[src/rtl/log2_frac.sv]
// Sequential fixed-point log2: integer part from the leading one,
// fraction bits by iterative square-and-compare, one bit per clock.
module log2_frac #(
   parameter  int IN_WIDTH   = 16,
   parameter  int FRAC_WIDTH = 8,
   localparam int INT_WIDTH  = $clog2(IN_WIDTH)
) (
   input  logic                          clk,
   input  logic                          rst,
   input  logic                          in_valid,
   output logic                          in_ready,
   input  logic [IN_WIDTH-1:0]           num,
   output logic                          out_valid,
   input  logic                          out_ready,
   output logic [INT_WIDTH+FRAC_WIDTH-1:0] log,
   output logic                          zero_err
);

   localparam int CNT_W = $clog2(FRAC_WIDTH + 1);

   typedef enum logic [1:0] {IDLE, NORM, ITER, DONE} state_t;

   state_t                          state;
   logic [IN_WIDTH-1:0]             num_reg;
   logic [IN_WIDTH-1:0]             m;
   logic [INT_WIDTH-1:0]            int_reg;
   logic [FRAC_WIDTH-1:0]           frac_reg;
   logic [CNT_W-1:0]                cnt;
   logic [INT_WIDTH+FRAC_WIDTH-1:0] log_reg;
   logic                            zero_err_reg;

   logic [INT_WIDTH-1:0]            msb;
   logic [IN_WIDTH-1:0]             m_norm;
   logic [2*IN_WIDTH-1:0]           p;
   logic                            fbit;
   logic [IN_WIDTH-1:0]             m_next;
   logic [FRAC_WIDTH-1:0]           frac_next;

   always_comb begin
      msb = '0;
      for (int i = 0; i < IN_WIDTH; i++)
         if (num_reg[i]) msb = INT_WIDTH'(i);
   end

   // Normalise to 1.(W-1) so the leading one sits at the MSB.
   assign m_norm = num_reg << (INT_WIDTH'(IN_WIDTH - 1) - msb);

   // Squaring doubles the log; an overflow past 2.0 yields a 1 bit.
   assign p         = {{IN_WIDTH{1'b0}}, m} * {{IN_WIDTH{1'b0}}, m};
   assign fbit      = p[2*IN_WIDTH-1];
   assign m_next    = fbit ? p[2*IN_WIDTH-1:IN_WIDTH]
                           : p[2*IN_WIDTH-2:IN_WIDTH-1];
   assign frac_next = FRAC_WIDTH'({frac_reg, fbit});

   assign in_ready  = (state == IDLE);
   assign out_valid = (state == DONE);
   assign log       = log_reg;
   assign zero_err  = zero_err_reg;

   always_ff @(posedge clk or posedge rst) begin
      if (rst) begin
         state        <= IDLE;
         num_reg      <= '0;
         m            <= '0;
         int_reg      <= '0;
         frac_reg     <= '0;
         cnt          <= '0;
         log_reg      <= '0;
         zero_err_reg <= 1'b0;
      end else begin
         unique case (state)
            IDLE: begin
               if (in_valid) begin
                  num_reg <= num;
                  state   <= NORM;
               end
            end
            NORM: begin
               int_reg <= msb;
               m       <= m_norm;
               if (num_reg == '0) begin
                  zero_err_reg <= 1'b1;
                  log_reg      <= '0;
                  state        <= DONE;
               end else begin
                  zero_err_reg <= 1'b0;
                  cnt          <= '0;
                  frac_reg     <= '0;
                  state        <= ITER;
               end
            end
            ITER: begin
               m        <= m_next;
               frac_reg <= frac_next;
               cnt      <= cnt + CNT_W'(1);
               if (cnt == CNT_W'(FRAC_WIDTH - 1)) begin
                  log_reg <= {int_reg, frac_next};
                  state   <= DONE;
               end
            end
            DONE: begin
               if (out_ready) state <= IDLE;
            end
            default: state <= IDLE;
         endcase
      end
   end

endmodule

[config.mk]
export PLATFORM = asap7
export DESIGN_NAME = log2_frac
export DESIGN_NICKNAME = d
export VERILOG_FILES = /design/src/rtl/log2_frac.sv
export SDC_FILE = /design/constraint.sdc
export NUM_CORES = 1
export LEC_CHECK = 0
export BUFFER_PORTS_ARGS = -buffer_cell BUFx4_ASAP7_75t_R
export CAP_MARGIN = 20
export CORE_ASPECT_RATIO = 0.5
export CORE_UTILIZATION = 32
export CORNER = BC
export CTS_CLUSTER_SIZE = 28
export DETAILED_ROUTE_END_ITERATION = 8
export GPL_TIMING_DRIVEN = 0
export PLACE_DENSITY_LB_ADDON = 0.08
export SLEW_MARGIN = 40
export SYNTH_ARGS = -nofsm -noshare
export SYNTH_HDL_FRONTEND = slang
export SYNTH_SLANG_ARGS = --single-unit
[constraint.sdc]
# times in ps, capacitances in fF
create_clock -name clk -period 650 [get_ports clk]
set_input_delay 32.5 -clock clk [delete_from_list [all_inputs] [get_ports clk]]
set_output_delay 32.5 -clock clk [all_outputs]
set_load 1 [all_outputs]
; After elaboration in Yosys (flattened, before gate mapping)
; Index checks and enable logic that the tools add are counted.
[op_classes]
addsub = 2
mul = 1
eq_ne = 9
shift = 1
muxes = 30
n_reduce_logical = 7
[op_table]
columns = operator, count
row1 = $mux 4, 15
row2 = $mul 16x16->32, 1
row3 = $pmux 16 s2, 1
row4 = $mux 12, 2
row5 = $pmux 12 s2, 1
row6 = $logic_not 16->1, 1
row7 = $mux 16, 1
row8 = $shl 16x4->16, 1
row9 = $pmux 7 s2, 1
row10 = $ne 2x2->1 const B, 4
row11 = $pmux 2 s4, 1
row12 = $pmux 4 s2, 1
row13 = $mux 7, 1
row14 = $mux 2, 3
row15 = $reduce_and 3->1, 2
row16 = $add 4x1->4 const B, 1
row17 = $eq 2x2->1 const B, 2
row18 = $eq 4x3->1 const B, 1
row19 = $reduce_and 2->1, 2
row20 = $sub 4x4->4 const A, 1
row21 = $mux 1, 3
row22 = $eq 2x1->1 const B, 1
row23 = $logic_not 2->1, 1
row24 = $ne 2x1->1 const B, 1
row25 = $reduce_bool 2->1, 1
[word_totals]
regBits = 62
in_bits = 20
output_inout_bits = 15
elab_cells = 58

; Depth between registers and ports, before layout
[logic_depth]
depth_word = 18
mapped_depth = 28
ltp_nobuf = 24

; Worst setup path before layout
; OpenSTA, ideal clock, no wires.
[synth_path]
path_kind = register to register
startpoint = register m[14]
endpoint = register m[2]
setup_ps = 14.8
t_arrival_ps = 693.4
required_time_ps = 635.2
slack_ps = -58.2
stages_incl_launch_ff = 28
path_buffers = 3
period_less_slack_ps = 708.2
cell_sequence = DFFASRHQNx1 -> BUFx2 -> BUFx2 -> NOR2x1 -> XNOR2x2 -> XNOR2x2 -> FAx1 -> INVx1 -> FAx1 -> INVx1 -> FAx1 -> INVx1 -> FAx1 -> INVx1 -> FAx1 -> XOR2x2 -> NAND2x1 -> NOR2x1 -> AND3x1 -> AND5x1 -> OA31x2 -> OA31x2 -> AO211x2 -> AO221x2 -> AND2x4 -> BUFx6f -> AO221x1 -> OA21x2
[synth_via]
elab_chain_cells = 3
[synth_lines]
columns = item, line
row1 = "start, declared", 25  ; logic [IN_WIDTH-1:0] m;
row2 = "start signal, assigned", 80  ; m <= m_norm;
row3 = "start signal, assigned", 93  ; m <= m_next;
row4 = $mul 16x16->32, 49  ; assign p = {{IN_WIDTH{1'b0}}, m} * {{IN_WIDTH{1'b0}}, m};
row5 = $mux 16, 51  ; assign m_next = fbit ? p[2*IN_WIDTH-1:IN_WIDTH]
row6 = $pmux 16 s2, 71  ; unique case (state)
; No other way between the ends.
; A chain may end at the register's enable or synchronous reset.

; Worst setup path in the final report
[layout_path]
startpoint = register m[5]
endpoint = register m[14]
; Same word-level chain as after synthesis.

==> flow_metrics.env <==
export IMPL_setup_slack_ps=-31.86
export IMPL_nets=1615
export IMPL_max_stage_delay_ps=45
export IMPL_clock_sinks=62
export IMPL_worstPathRequired_ps=686
export IMPL_min_to="state[1]"
export IMPL_min_path_cells=2
export IMPL_grt_pass1_wl_mm=6.253
export IMPL_r2r_end="m[14]"
export IMPL_fin_hold_ws_ps=2.928
export IMPL_worst_path_buf_inv=8
export IMPL_reg2reg_depth=28
export IMPL_critPathTopFamily="adder cells"
export IMPL_slew_headroom=0.7044
export IMPL_clock_skew_ps=3.249
export IMPL_status="finished with violations"
export IMPL_path_common_cell="FAx1"
export IMPL_yosysWarnings=1
export IMPL_synth_cell_type_count=47
export IMPL_setup_viol=17
export IMPL_cp_start_kind="flip-flop"
export IMPL_floorplan_initialDensity=0.3229
export IMPL_final_common_cell="INVx1"
export IMPL_clockRootBuffer="BUFx8"
export IMPL_r2r_slack_ps=-32
export IMPL_violations="negative setup slack"
export IMPL_dp_cells=1516
export IMPL_clk_latency_ps=42
export IMPL_pin_count=35
export IMPL_fp_dieH_um=17.51
export IMPL_grt_pass1_vias=10910
export IMPL_grt_max_degree=26
export IMPL_wl_mm=4.089
export IMPL_placed_area_um2=166.5
export IMPL_cts_max_level=3
export IMPL_io_buffers=34
export IMPL_synth_fa_ha_area_frac=0.1922
export IMPL_crit_arrival_ps=718
export IMPL_globalplace_congestion=0.5870
export IMPL_vias_per_cell=7.170
export IMPL_drt_m2_wl_mm=1.849
export IMPL_crit_cells=28
export IMPL_wl_per_cell_um=2.506
export IMPL_tns_ps=-419.0
export IMPL_cts_buffers=9
export IMPL_synth_comb_area_leader="simple AND/OR/NAND/NOR gates"
export IMPL_drtPass1Iterations=3
export IMPL_ant_nets=0
export IMPL_slew_viol_final=0
export IMPL_synthXorXnorAreaFrac=0.1551
export IMPL_synth_area_um2=154.0
export IMPL_layout_min_cycle_time_ps=681.9
export IMPL_worst_pin_slew_ps=94.60
export IMPL_drtIter0Drc=246
export IMPL_critPathMaxFanout=7
export IMPL_ys_ff_latch=62
export IMPL_overflow=0
export IMPL_max_cap_violations=0
export IMPL_die_w_um=33.03
export IMPL_ys_seq_area_frac=0.1526
export IMPL_num_rows=57
export IMPL_final_cell_area_um2=181.0
export IMPL_drc_errors=0
export IMPL_synthCells=1276
export IMPL_rsz0062_at_grt="true"
export IMPL_hold_start="out_ready"
export IMPL_hold_viol=0
export IMPL_fin_cells=1632
export IMPL_synthFlopType="DFFASRHQNx1"
export IMPL_most_common_layout_cells="INVx1 (230), FAx1 (111), NOR2x1 (108), XNOR2x2 (108), BUFx3 (94)"
export IMPL_coreArea_um2=477.0
export IMPL_drive_above_1_share=0.4224
export IMPL_period_share=1.049
export IMPL_fmax_ghz=1.467
export IMPL_route_m3_wl_mm=1.936
export IMPL_cp_end_kind="flip-flop"
export IMPL_dp_hpwl_mm=3.152
export IMPL_synth_simple_area_share=0.2173
export IMPL_clk_pin_slew_worst_paths_ps=13
export IMPL_hold_path_class="in2reg"
export IMPL_m4WireLength_um=278
export IMPL_grt_util_all_layers=0.08680
export IMPL_clk_path_buf_depth=2
export IMPL_dieArea_um2=578.4
export IMPL_r2r_start="m[5]"
export IMPL_syn_to_final_growth_pct=17.49
export IMPL_insertedDiodeCount=0
export IMPL_cts_tree="built"
export IMPL_synth_compound_area_frac=0.1863
export IMPL_vias=11700
export IMPL_async_flop_share=1.000
export IMPL_crit_type="reg2reg"
export IMPL_avgSynthCellArea_um2=0.1207
export IMPL_cpMaxStageDelayCell="DFFASRHQNx1"
[through the flow]
step,utilization,setup WS [ps]
CTS,0.3748,-31.94
floorplan,-,-19.44
global placement,0.3477,-98.51
global route,0.3794,-52.63
finish,0.3794,-31.86
detailed placement,0.3491,-93.88
[cells in the mapped netlist (all sizes together), types with 4 or more instances]
library cell,n,area (um^2)
INV,232,10.16
NOR2,124,10.91
FA,111,22.66
XNOR2,108,17.32
DFFASRHQN,62,23.50
OA21,62,6.328
BUF,58,4.651
MAJ,53,6.955
AO21,51,4.461
AND2,49,4.345
OR3,48,4.199
OR2,47,4.112
XOR2,41,6.576
NAND2,40,3.499
OAI21,35,4.082
AND3,33,2.901
AOI21,17,1.983
AO221,16,2.347
AO32,13,1.516
OA211,12,1.400
OAI22,10,1.458
OR4,8,0.8165
NOR3,7,1.385
OA31,7,1.531
AND4,4,0.4082
AND5,4,0.4666
AO222,4,0.6998
[final cells by class]
class,instances,area (um^2)
Timing Repair Buffer,137,13.60
Fill cell,2434,296.0
Tie cell,62,2.712
Multi-Input combinational cell,923,116.7
Inverter,232,10.18
Sequential cell,62,23.50
Tap cell,143,4.170
Buffer,57,7.844
Clock buffer,10,1.750
Clock inverter,6,0.5540
[how the worst max path moves through the flow]
stage	from	slack, ps	end
global route	m[5]	-53	m[14]
floorplan	m[5]	-19	m[2]
finish	m[5]	-32	m[14]
global placement	m[7]	-99	m[2]
detailed placement	m[7]	-94	m[2]
CTS	m[5]	-32	m[14]
[layer usage]
| layer | share of wire | GRT usage |
|---|---|---|
| M2 | 0.45 | 0.2284 |
| M3 | 0.47 | 0.1700 |
| M4 | 0.068 | 0.01616 |
| M5 | 0.0064 | 0.007302 |
| M6 | 0 | 0 |
| M7 | 0 | 0 |
[cell families after synthesis]
group           Yosys count
compound gates          243
buf+inv                 290
fa+ha+maj               164
other cells               1
simple gates            367
flops                    62
xor+xnor                149
[timing repair]
action | 4_1_cts | 5_1_grt
setup buffers | 79 | 20
resized for setup | 56 | 9
pin swaps | 50 | 46
cloned | 0 | 2
hold buffers | 0 | 0
setup endpoints to repair | 17 | 17
Power is not shown: default switching activity piles up to over one toggle a cycle in this logic, so the estimate is an artifact.
